==> src/rtl/hazard_ctrl.sv <==
// Pipeline hazard controller: EX operand forwarding, load-use stall, taken-branch
// IF/ID flush and multi-cycle EX hold with a saturating stall-cycle counter.
module hazard_ctrl #(
  parameter int unsigned AW       = 5,
  parameter int unsigned MC_LAT   = 4,
  parameter int unsigned CNT_W    = 16,
  parameter bit          ZERO_REG = 1'b1
) (
  input  logic             clk,
  input  logic             rst,
  input  logic [AW-1:0]    id_rs,
  input  logic [AW-1:0]    id_rt,
  input  logic             id_uses_rs,
  input  logic             id_uses_rt,
  input  logic             id_branch_taken,
  input  logic [AW-1:0]    ex_rs,
  input  logic [AW-1:0]    ex_rt,
  input  logic [AW-1:0]    ex_wreg,
  input  logic             ex_regwrite,
  input  logic             ex_memread,
  input  logic             ex_mc_start,
  input  logic [AW-1:0]    mem_wreg,
  input  logic             mem_regwrite,
  input  logic [AW-1:0]    wb_wreg,
  input  logic             wb_regwrite,
  output logic [1:0]       forward_a,
  output logic [1:0]       forward_b,
  output logic             pc_write,
  output logic             ifid_write,
  output logic             idex_bubble,
  output logic             ifid_flush,
  output logic             ex_hold,
  output logic             mc_busy,
  output logic [CNT_W-1:0] stall_cnt
);

  typedef enum logic {IDLE, MC_BUSY} state_t;

  localparam logic [3:0] MC_RELOAD = 4'(MC_LAT - 2);

  state_t           r_state, w_state_nxt;
  logic [3:0]       r_mc_cnt, w_mc_cnt_nxt;
  logic [CNT_W-1:0] r_stall_cnt;

  logic w_mem_ok, w_wb_ok, w_ex_ok, w_lu, w_mc_active;

  // A register-0 destination is treated as "writes nothing" when ZERO_REG is set.
  assign w_mem_ok = mem_regwrite && !(ZERO_REG && (mem_wreg == '0));
  assign w_wb_ok  = wb_regwrite  && !(ZERO_REG && (wb_wreg  == '0));
  assign w_ex_ok  = ex_memread && ex_regwrite && !(ZERO_REG && (ex_wreg == '0));

  assign w_lu = w_ex_ok && ((id_uses_rs && (id_rs == ex_wreg)) ||
                            (id_uses_rt && (id_rt == ex_wreg)));

  assign w_mc_active = (r_state == MC_BUSY) || ((r_state == IDLE) && ex_mc_start);

  always_comb begin
    forward_a = 2'd0;
    forward_b = 2'd0;
    if (w_mem_ok && (mem_wreg == ex_rs))     forward_a = 2'd2;
    else if (w_wb_ok && (wb_wreg == ex_rs))  forward_a = 2'd1;
    if (w_mem_ok && (mem_wreg == ex_rt))     forward_b = 2'd2;
    else if (w_wb_ok && (wb_wreg == ex_rt))  forward_b = 2'd1;
  end

  always_comb begin
    w_state_nxt  = r_state;
    w_mc_cnt_nxt = r_mc_cnt;
    pc_write     = 1'b1;
    ifid_write   = 1'b1;
    idex_bubble  = 1'b0;
    ifid_flush   = 1'b0;
    ex_hold      = 1'b0;
    mc_busy      = 1'b0;

    case (r_state)
      IDLE: begin
        if (ex_mc_start) begin
          w_state_nxt  = MC_BUSY;
          w_mc_cnt_nxt = MC_RELOAD;
        end
      end
      MC_BUSY: begin
        if (r_mc_cnt == '0) w_state_nxt = IDLE;
        else                w_mc_cnt_nxt = r_mc_cnt - 4'd1;
      end
      default: w_state_nxt = IDLE;
    endcase

    // Stalls win over a taken branch; ID stays frozen so the branch is flushed later.
    if (w_mc_active) begin
      pc_write   = 1'b0;
      ifid_write = 1'b0;
      ex_hold    = 1'b1;
      mc_busy    = 1'b1;
    end else if (w_lu) begin
      pc_write    = 1'b0;
      ifid_write  = 1'b0;
      idex_bubble = 1'b1;
    end else if (id_branch_taken) begin
      ifid_flush = 1'b1;
    end
  end

  always_ff @(posedge clk or negedge rst) begin
    if (!rst) begin
      r_state     <= IDLE;
      r_mc_cnt    <= '0;
      r_stall_cnt <= '0;
    end else begin
      r_state  <= w_state_nxt;
      r_mc_cnt <= w_mc_cnt_nxt;
      if (!pc_write && (r_stall_cnt != '1))
        r_stall_cnt <= r_stall_cnt + 1'b1;
    end
  end

  assign stall_cnt = r_stall_cnt;

endmodule

==> config.mk <==
export PLATFORM = asap7
export DESIGN_NAME = hazard_ctrl
export DESIGN_NICKNAME = d
export VERILOG_FILES = /design/src/rtl/hazard_ctrl.sv
export SDC_FILE = /design/constraint.sdc
export NUM_CORES = 1
export LEC_CHECK = 0
export ABC_AREA = 1
export BUFFER_PORTS_ARGS = -buffer_cell BUFx3_ASAP7_75t_R
export CAP_MARGIN = 15
export CORE_ASPECT_RATIO = 1.75
export CORE_MARGIN = 0.5
export CORE_UTILIZATION = 54
export CORNER = BC
export CTS_CLUSTER_DIAMETER = 25
export CTS_CLUSTER_SIZE = 25
export DETAILED_ROUTE_END_ITERATION = 10
export PLACE_DENSITY = 0.83
export SYNTH_ARGS = -nofsm -noshare
export SYNTH_HDL_FRONTEND = slang
export SYNTH_SLANG_ARGS = --single-unit
export TNS_END_PERCENT = 100
==> constraint.sdc <==
# times in ps, capacitances in fF
create_clock -name clk -period 220 [get_ports clk]
set_input_delay 44 -clock clk [delete_from_list [all_inputs] [get_ports clk]]
set_output_delay 44 -clock clk [all_outputs]
set_load 2 [all_outputs]
==> results of run 1 <==
[power groups by stage]
stage / registers [mW] / clock network, mW / logic (mW)
2_1_floorplan: 0.206 / 0 / 0.353
3_3_place_gp: 0.198 / 0 / 0.488
3_5_place_dp: 0.199 / 0 / 0.492
4_1_cts: 0.195 / 0.0965 / 0.496
5_1_grt: 0.196 / 0.100 / 0.520
6_report: 0.193 / 0.0961 / 0.501
[timing repair]
action / 4_1_cts / 5_1_grt
endpoints found under the hold margin: 0 / 0
gates resized for setup: 1 / 1
setup endpoints to repair: 1 / 4
pin swaps: 1 / 0
gates cloned: 0 / 0
setup buffers: 0 / 1
[cell type report]
class	instances	area [sq um]	share of cell area (%)
clock buffer	4	0.452	1.06
tie	21	0.919	2.15
inverter	37	1.69	3.96
sequential	21	7.96	18.7
multi-input combinational	174	21.8	51.1
timing repair buffer	86	7.70	18.0
tap	74	2.16	5.06
[metal layers]
| layer | vias to the layer above | part of all wire, % |
|---|---|---|
| M7 | - | 0 |
| M5 | 0 | 4.3 |
| M4 | 36 | 5.4 |
| M2 | 1208 | 28 |
| M3 | 112 | 62 |
| M1 | 931 | - |
| M6 | 0 | 0 |
[final timing paths]
check / start / end / slack, ps / cells past startpoint
worst max-delay path: stall_cnt[1] / stall_cnt[10] / 11 / 9
worst min-delay path: rst / stall_cnt[5] / 7 / 1
worst max register to register: stall_cnt[1] / stall_cnt[10] / 11 / 9
worst min register to register: r_mc_cnt[2] / r_mc_cnt[2] / 49 / 2
max in group asynchronous: rst / stall_cnt[14] / 200 / 1
min in group clk: ex_mc_start / r_mc_cnt[3] / 31 / 3
[registers in the layout, summed over array words and instances, names as in the netlist]
name	flops
stall_cnt	16
r_mc_cnt	4
r_state	1
[per-stage QoR]
stage | total power, mW | area (sq um) | std cells | utilization, % | worst slack, ps
6_report | 0.791 | 42.7 | 417 | 73.9 | 10.8
2_1_floorplan | 0.559 | 33.3 | 260 | - | 5.65
3_3_place_gp | 0.686 | 42.0 | 412 | 72.8 | 10.9
4_1_cts | 0.788 | 42.6 | 416 | 73.7 | 4.50
5_1_grt | 0.817 | 42.7 | 417 | 73.9 | 2.93
3_5_place_dp | 0.691 | 42.0 | 412 | 72.8 | 8.88
[Yosys cell counts]
library cell / instances
AND4x1: 3
NAND2x2: 7
NOR3x1: 3
AND2x2: 4
DFFASRHQNx1: 21
NOR2x2: 4
TIEHIx1: 1
OR5x1: 2
INVx1: 34
OR4x1: 1
XNOR2x2: 17
OAI21x1: 18
NOR2x1: 30
AO32x1: 1
XOR2x1: 3
BUFx3: 1
AOI21x1: 8
NAND3x2: 4
XOR2x2: 15
NAND3x1: 14
AO21x1: 5
BUFx2: 2
NAND2x1: 24
AOI22x1: 1
OA21x2: 3
BUFx12f: 2
BUFx6f: 2
NOR3x2: 1
INVx2: 3
AND3x1: 6
[cell families (layout without fill, tap and decap cells)]
logic type      after synthesis  count (layout)  share of synthesized area, %
buf+inv                      44             127                          8.36
flops                        21              21                          24.5
compound gates               36              36                          12.4
other cells                   1              21                         0.135
xor+xnor                     35              35                          17.4
simple gates                103             103                          37.1
==> flow_metrics.py, run 1 <==
metrics = {
    "outcome": {
        "outcome": "complete, no violations",
    },
    "floorplan": {
        "ios": 71,
        "coreArea_sq_um": 57.7,
        "fp.dieH_um": 11.3,
        "rows": 37,
        "die_area_sq_um": 77.2,
        "fp.dieW_um": 6.86,
        "start_util_pct": 56.2,
    },
    "drt": {
        "wl_m2_um": 161,
        "dr_wl_m4_um": 31,
        "drc_errors": 0,
        "drtIter0Drc": 21,
        "drtAntennaViolNets": 0,
        "vias": 2287,
        "wl_per_cell_um": 1.38,
        "firstDrtPassIters": 2,
        "viasPerCell": 5.48,
        "wl_m3_um": 356,
        "wirelength_um": 575,
    },
    "hold_path": {
        "holdCritPathClass": "primary input to asynchronous set/reset pin",
    },
    "sta": {
        "worstMarginPinSlew_ps": 49.3,
        "hold_violations": 0,
        "holdWs_ps": 7.05,
        "fin_crit_ps": 209,
        "rsz0062_at_grt": "false",
        "max_freq_ghz": 4.78,
        "final_max_slew_viol_count": 0,
        "maxSlewHeadroom_pct": 84.6,
        "setup_tns_ps": 0,
        "fin_skew_ps": 2.83,
        "setup_viol": 0,
        "period_share_pct": 95.1,
    },
    "power": {
        "p_clk_share_pct": 12.2,
        "p_per_area_mw_per_mm2": 18500,
        "peakVddDrop_mv": 10.7,
        "p_comb_share_pct": 63.4,
        "internal_power_uw": 458,
        "switchingPower_uw": 333,
        "switching_share_pct": 42.1,
        "seqPwrFrac_pct": 24.5,
        "p_leak_nw": 26.3,
    },
    "critical_path": {
        "cpMaxStageDelayCell": "DFFASRHQNx1",
        "worstPathArrival_ps": 233,
        "cp_max_fo": 5,
        "path_buf_inv": 1,
        "cpLargestDelayFamily": "simple AND/OR/NAND/NOR gates",
        "critical_path_class": "flip-flop to flip-flop",
        "crit_chain": "NOR2x2 > NAND2x2 > NOR2x2 > NAND3x2 > NOR2x2 > NAND3x2 > BUFx3 > NAND3x1 > NAND2x2",
        "critPathRequiredTime_ps": 243,
        "cp-end-kind": "flip-flop",
        "critPathMaxStageDelay_ps": 52,
        "start_kind": "flip-flop",
        "cp_common_cell": "NOR2x2",
    },
    "global_route": {
        "grt_pass1_vias": 2451,
        "use_m4_pct": 2.07,
        "grt_busiest_layer": "M3",
        "use_m2_pct": 14.9,
        "grt_pass1_wl_um": 976,
        "track_usage_pct": 9.71,
        "grt_max_degree": 22,
        "gr-usage-m3_pct": 25.6,
        "overflow": 0,
    },
    "clock_tree": {
        "htree_levels": 1,
        "clk_latency_ps": 36,
        "cts_root_buffer": "BUFx2",
        "cts_hold_buf": 0,
        "clk_pin_slew_worst_paths_ps": 27,
        "cts_sinks": 21,
        "cts_tree": "built",
        "clk_path_buf_depth": 2,
        "cts_made_buffers": 3,
    },
    "place": {
        "hpwl_um": 505,
        "io_buffers": 70,
        "place.gp.congestion": 0.528,
    },
    "logic_synthesis": {
        "yosysTopAreaCell": "DFFASRHQNx1",
        "postSynthRegisterBits": 21,
        "synth_area_per_cell_sq_um": 0.135,
        "ys_top_cells_by_area": "DFFASRHQNx1 25%, XNOR2x2 8.4%, NOR2x1 8.1%",
        "ys_seq_area_share_pct": 24.5,
        "yosysWarnings": 1,
        "synthesis.instances": 240,
        "syn-cell-area_sq_um": 32.4,
        "yosysTopAreaCellShare_pct": 24.5,
        "synth.distinct_cells": 30,
    },
    "cells_and_area": {
        "layout_commonest_cell": "BUFx3",
        "fin_nets": 389,
        "n_antenna_cell": 0,
        "fillCellCount": 299,
        "final_cell_mix": "83 x BUFx3, 32 x INVx1, 29 x NOR2x1",
        "layout-drive-gt1-share_pct": 44.0,
        "syn2layout_area_growth_pct": 31.5,
    },
    "run": {
        "cap_viol_max_count": 0,
    },
}
No activity file was read; power rests on OpenSTA's default activity.
==> run 2: changes to the inputs <==
- RECOVER_POWER: not set -> 100
==> flow_metrics.py, run 2 (synthesized netlist as in run 1, its figures left out) <==
metrics = {
    "critical_path": {
        "cp_max_fo": 3,
        "reg2reg_depth": 9,
        "rrSetupSlack_ps": 11,
        "cp-end-kind": "primary output",
        "critPathRequiredTime_ps": 176,
        "rr_startpoint": "stall_cnt[1]",
        "r2r-end": "stall_cnt[10]",
        "start_kind": "primary input",
        "critical_path_class": "primary input to primary output",
        "worstPathArrival_ps": 165,
    },
    "floorplan": {
        "fp.dieW_um": 6.86,
        "rows": 37,
        "fp.dieH_um": 11.3,
        "die_area_sq_um": 77.2,
        "coreArea_sq_um": 57.7,
        "start_util_pct": 56.2,
        "ios": 71,
    },
    "drt": {
        "drc_errors": 0,
        "wirelength_um": 575,
        "wl_per_cell_um": 1.38,
        "vias": 2282,
        "viasPerCell": 5.47,
        "drtAntennaViolNets": 0,
        "firstDrtPassIters": 2,
        "drtIter0Drc": 30,
    },
    "sta": {
        "hold_violations": 0,
        "fin_crit_ps": 209,
        "fin_skew_ps": 2.94,
        "final_max_slew_viol_count": 0,
        "setup_viol": 0,
        "maxSlewHeadroom_pct": 78.1,
        "max_freq_ghz": 4.78,
        "holdWs_ps": 13.0,
        "worstMarginPinSlew_ps": 70.0,
        "setup_ws_ps": 10.8,
        "period_share_pct": 95.1,
        "rsz0062_at_grt": "false",
        "setup_tns_ps": 0,
    },
    "global_route": {
        "grt_pass1_vias": 2451,
        "overflow": 0,
        "track_usage_pct": 9.71,
        "grt_max_degree": 22,
        "grt_pass1_wl_um": 976,
    },
    "cells_and_area": {
        "n_antenna_cell": 0,
        "final_cell_mix": "62 x BUFx3, 34 x INVx1, 29 x NOR2x1",
        "syn2layout_area_growth_pct": 30.5,
        "multiInputGateArea_sq_um": 21.8,
        "layout_commonest_cell": "BUFx3",
        "final_cells": 417,
        "design_area_sq_um": 42.3,
        "regArea_sq_um": 7.96,
        "largest_reg_flops": 16,
        "layout-drive-gt1-share_pct": 43.4,
        "fin_nets": 389,
        "fin_util_pct": 73.3,
        "fillCellCount": 316,
    },
    "clock_tree": {
        "clk_latency_ps": 36,
        "cts_sinks": 21,
        "htree_levels": 1,
        "clk_pin_slew_worst_paths_ps": 27,
        "cts_hold_buf": 0,
        "cts_tree": "built",
        "cts_made_buffers": 3,
        "cts_root_buffer": "BUFx2",
        "clk_path_buf_depth": 2,
    },
    "place": {
        "place.gp.congestion": 0.528,
        "place_inst": 412,
        "hpwl_um": 505,
        "io_buffers": 70,
        "place_area_sq_um": 42.0,
        "pre_cts_ws_ps": 8.88,
    },
    "hold_path": {
        "holdCritPathClass": "primary input to asynchronous set/reset pin",
    },
    "power": {
        "p_leak_nw": 25.6,
        "totalPowerFinal_uw": 781,
        "p_per_area_mw_per_mm2": 18500,
        "peakVddDrop_mv": 10.7,
    },
    "outcome": {
        "outcome": "complete, no violations",
    },
    "run": {
        "cap_viol_max_count": 0,
    },
}
## run 2: cell types whose count changed in the layout (fill, tap and decap cells not counted)
cell,previous run,this run
BUFx2,3,24
BUFx3,83,62
INVx2,5,3
INVx1,32,34
## run 2: what timing repair did
| item | in CTS | in global routing |
|---|---|---|
| resized for setup | 1 | 1 |
| setup buffers | 0 | 1 |
| endpoints found under the hold margin | 0 | 0 |
| pin swaps | 1 | 0 |
| setup endpoints to repair | 1 | 4 |
## run 2: final cells by class
| type | instances | share of cell area [%] |
|---|---|---|
| inverters | 37 | 3.93 |
| clock buffers | 4 | 1.07 |
| repair buffers | 86 | 17.5 |
| well taps | 74 | 5.10 |
| multi-input cells | 174 | 51.5 |
| tie cells | 21 | 2.17 |
| flip-flops and latches | 21 | 18.8 |
## run 2: power by group
part | switching, mW | internal (mW) | total, mW | leakage (nW)
Sequential | 0.0319 | 0.161 | 0.193 | 2.27
Clock | 0.0467 | 0.0494 | 0.0961 | 0.359
Combinational | 0.253 | 0.239 | 0.492 | 22.9
## run 2: critical path, stage by stage
cell	delay (ps)
BUFx3	13
INVx2	7
NOR2x1	8
NOR2x1	10
NAND2x1	13
NOR3x1	14
OAI21x1	19
AND3x1	22
BUFx3	14
## run 2: worst max path at each step
stage | startpoint | endpoint | slack [ps] | cells after the start
CTS | r_state | ifid_write | 5 | 5
global route | r_state | ifid_write | 3 | 5
finish | ex_wreg[2] | ifid_flush | 11 | 9
global placement | ex_wreg[2] | ifid_flush | 11 | 9
detailed placement | stall_cnt[1] | stall_cnt[10] | 9 | 9
floorplan | id_rt[3] | pc_write | 6 | 10
## run 2: routing by layer
layer | track usage [%] | routed length [um] | vias to the layer above
M1 | - | - | 931
M2 | 14.9 | 161 | 1208
M3 | 25.6 | 358 | 107
M6 | 0 | 0 | 0
M7 | 0 | 0 | -
M4 | 2.07 | 31 | 36
M5 | 3.50 | 24 | 0
==> run 3: changes to the inputs <==
- REMOVE_ABC_BUFFERS: not set -> 1
- clock period: 220 -> 210 ps (I/O delays scaled with it)
==> flow_metrics.py, run 3 (synthesized netlist as in run 1, its figures left out) <==
metrics = {
    "floorplan": {
        "fp.dieH_um": 11.3,
        "die_area_sq_um": 77.2,
        "coreArea_sq_um": 57.7,
        "ios": 71,
        "start_util_pct": 56.2,
        "rows": 37,
        "fp.dieW_um": 6.86,
    },
    "critical_path": {
        "cp_max_fo": 3,
        "worstPathArrival_ps": 163,
        "start_kind": "primary input",
        "cp-end-kind": "primary output",
        "rrSetupSlack_ps": 7,
        "rr_startpoint": "stall_cnt[1]",
        "reg2reg_depth": 9,
        "critical_path_class": "primary input to primary output",
        "critPathRequiredTime_ps": 168,
        "r2r-end": "stall_cnt[5]",
    },
    "drt": {
        "vias": 2259,
        "dr_wl_m4_um": 41,
        "drc_errors": 0,
        "wl_m2_um": 162,
        "wl_per_cell_um": 1.39,
        "drtAntennaViolNets": 0,
        "viasPerCell": 5.35,
        "firstDrtPassIters": 2,
        "wirelength_um": 588,
        "wl_m3_um": 362,
        "drtIter0Drc": 24,
    },
    "power": {
        "p_clk_share_pct": 9.0,
        "p_comb_share_pct": 65.5,
        "switching_share_pct": 43.5,
        "p_leak_nw": 26.4,
        "seqPwrFrac_pct": 25.5,
        "internal_power_uw": 454,
        "peakVddDrop_mv": 13.1,
        "p_per_area_mw_per_mm2": 18700,
        "switchingPower_uw": 350,
    },
    "sta": {
        "final_max_slew_viol_count": 0,
        "worstMarginPinSlew_ps": 74.0,
        "fin_crit_ps": 205,
        "maxSlewHeadroom_pct": 76.9,
        "setup_tns_ps": 0,
        "fin_skew_ps": 2.51,
        "hold_violations": 0,
        "max_freq_ghz": 4.88,
        "setup_ws_ps": 4.94,
        "holdWs_ps": 10.8,
        "period_share_pct": 97.6,
        "setup_viol": 0,
    },
    "place": {
        "io_buffers": 70,
        "pre_cts_ws_ps": 3.88,
        "place.gp.congestion": 0.546,
        "place_inst": 412,
        "hpwl_um": 520,
    },
    "run": {
        "cap_viol_max_count": 0,
    },
    "clock_tree": {
        "clk_path_buf_depth": 2,
        "cts_tree": "built",
        "cts_sinks": 21,
        "htree_levels": 1,
        "clk_latency_ps": 35,
        "cts_made_buffers": 3,
        "cts_root_buffer": "BUFx2",
        "clk_pin_slew_worst_paths_ps": 26,
    },
    "cells_and_area": {
        "layout-drive-gt1-share_pct": 45.1,
        "fin_nets": 394,
        "fin_util_pct": 74.4,
        "final_cell_mix": "65 x BUFx3, 33 x INVx1, 28 x NOR2x1",
        "n_antenna_cell": 0,
        "final_cells": 422,
        "syn2layout_area_growth_pct": 32.4,
        "largest_reg_flops": 16,
        "layout_commonest_cell": "BUFx3",
    },
    "hold_path": {
        "holdCritPathClass": "primary input to asynchronous set/reset pin",
    },
    "global_route": {
        "overflow": 0,
        "grt_pass1_vias": 2484,
        "track_usage_pct": 10.1,
        "grt_max_degree": 22,
        "grt_pass1_wl_mm": 1.01,
    },
    "outcome": {
        "outcome": "complete, no violations",
    },
}
run 3: what timing repair did:
| action | in CTS | in global routing |
|---|---|---|
| hold buffers | 0 | 0 |
| endpoints found under the setup margin | 3 | 8 |
| pin swaps | 1 | 9 |
| gates resized for setup | 3 | 8 |
| setup buffers | 0 | 6 |
run 3: worst max-delay path by stage:
stage | start | to | slack, ps
after floorplan | stall_cnt[0] | stall_cnt[13] | -17
after global placement | ex_wreg[2] | ifid_flush | 5
after detailed placement | ex_wreg[2] | ifid_flush | 4
after CTS | stall_cnt[1] | stall_cnt[5] | 3
after global routing | stall_cnt[1] | stall_cnt[10] | -0.6
final | ex_wreg[4] | ifid_flush | 5
run 3: power by group through the flow:
stage                     clock network, mW  logic, mW  registers [mW]
final                                0.0723      0.527           0.205
after global routing                 0.0759      0.549           0.208
after CTS                            0.0733      0.521           0.203
after detailed placement                  0      0.516           0.207
after global placement                    0      0.510           0.206
after floorplan                           0      0.349           0.216
run 3: critical path, cell delays in order:
cell     delay (ps)
BUFx3            12
XNOR2x2          27
NAND2x2          11
NOR3x1           13
OAI21x1          21
AND3x1           21
BUFx3            14
run 3: layout make-up:
class	instances	area (sq um)
flip-flops and latches	21	7.96
well taps	74	2.16
inverters	37	1.71
tie cells	21	0.919
fillers	320	14.8
clock buffers	4	0.292
repair buffers	91	8.03
multi-input cells	174	21.9
run 3: routing by layer:
metal  global-route usage, %  up-vias  part of all wire, %
M1                         -      940                    -
M2                      15.8     1192                   28
M5                      3.16        0                  3.6
M3                      26.3      103                   62
M7                         0        -                    0
M4                      2.87       24                  7.0
M6                         0        0                    0
run 3: through the flow:
stage	cell area (sq um)	total power [mW]
2_1_floorplan	32.3	0.565
3_3_place_gp	42.0	0.715
3_5_place_dp	42.0	0.722
4_1_cts	42.4	0.798
5_1_grt	43.0	0.833
6_report	43.0	0.804
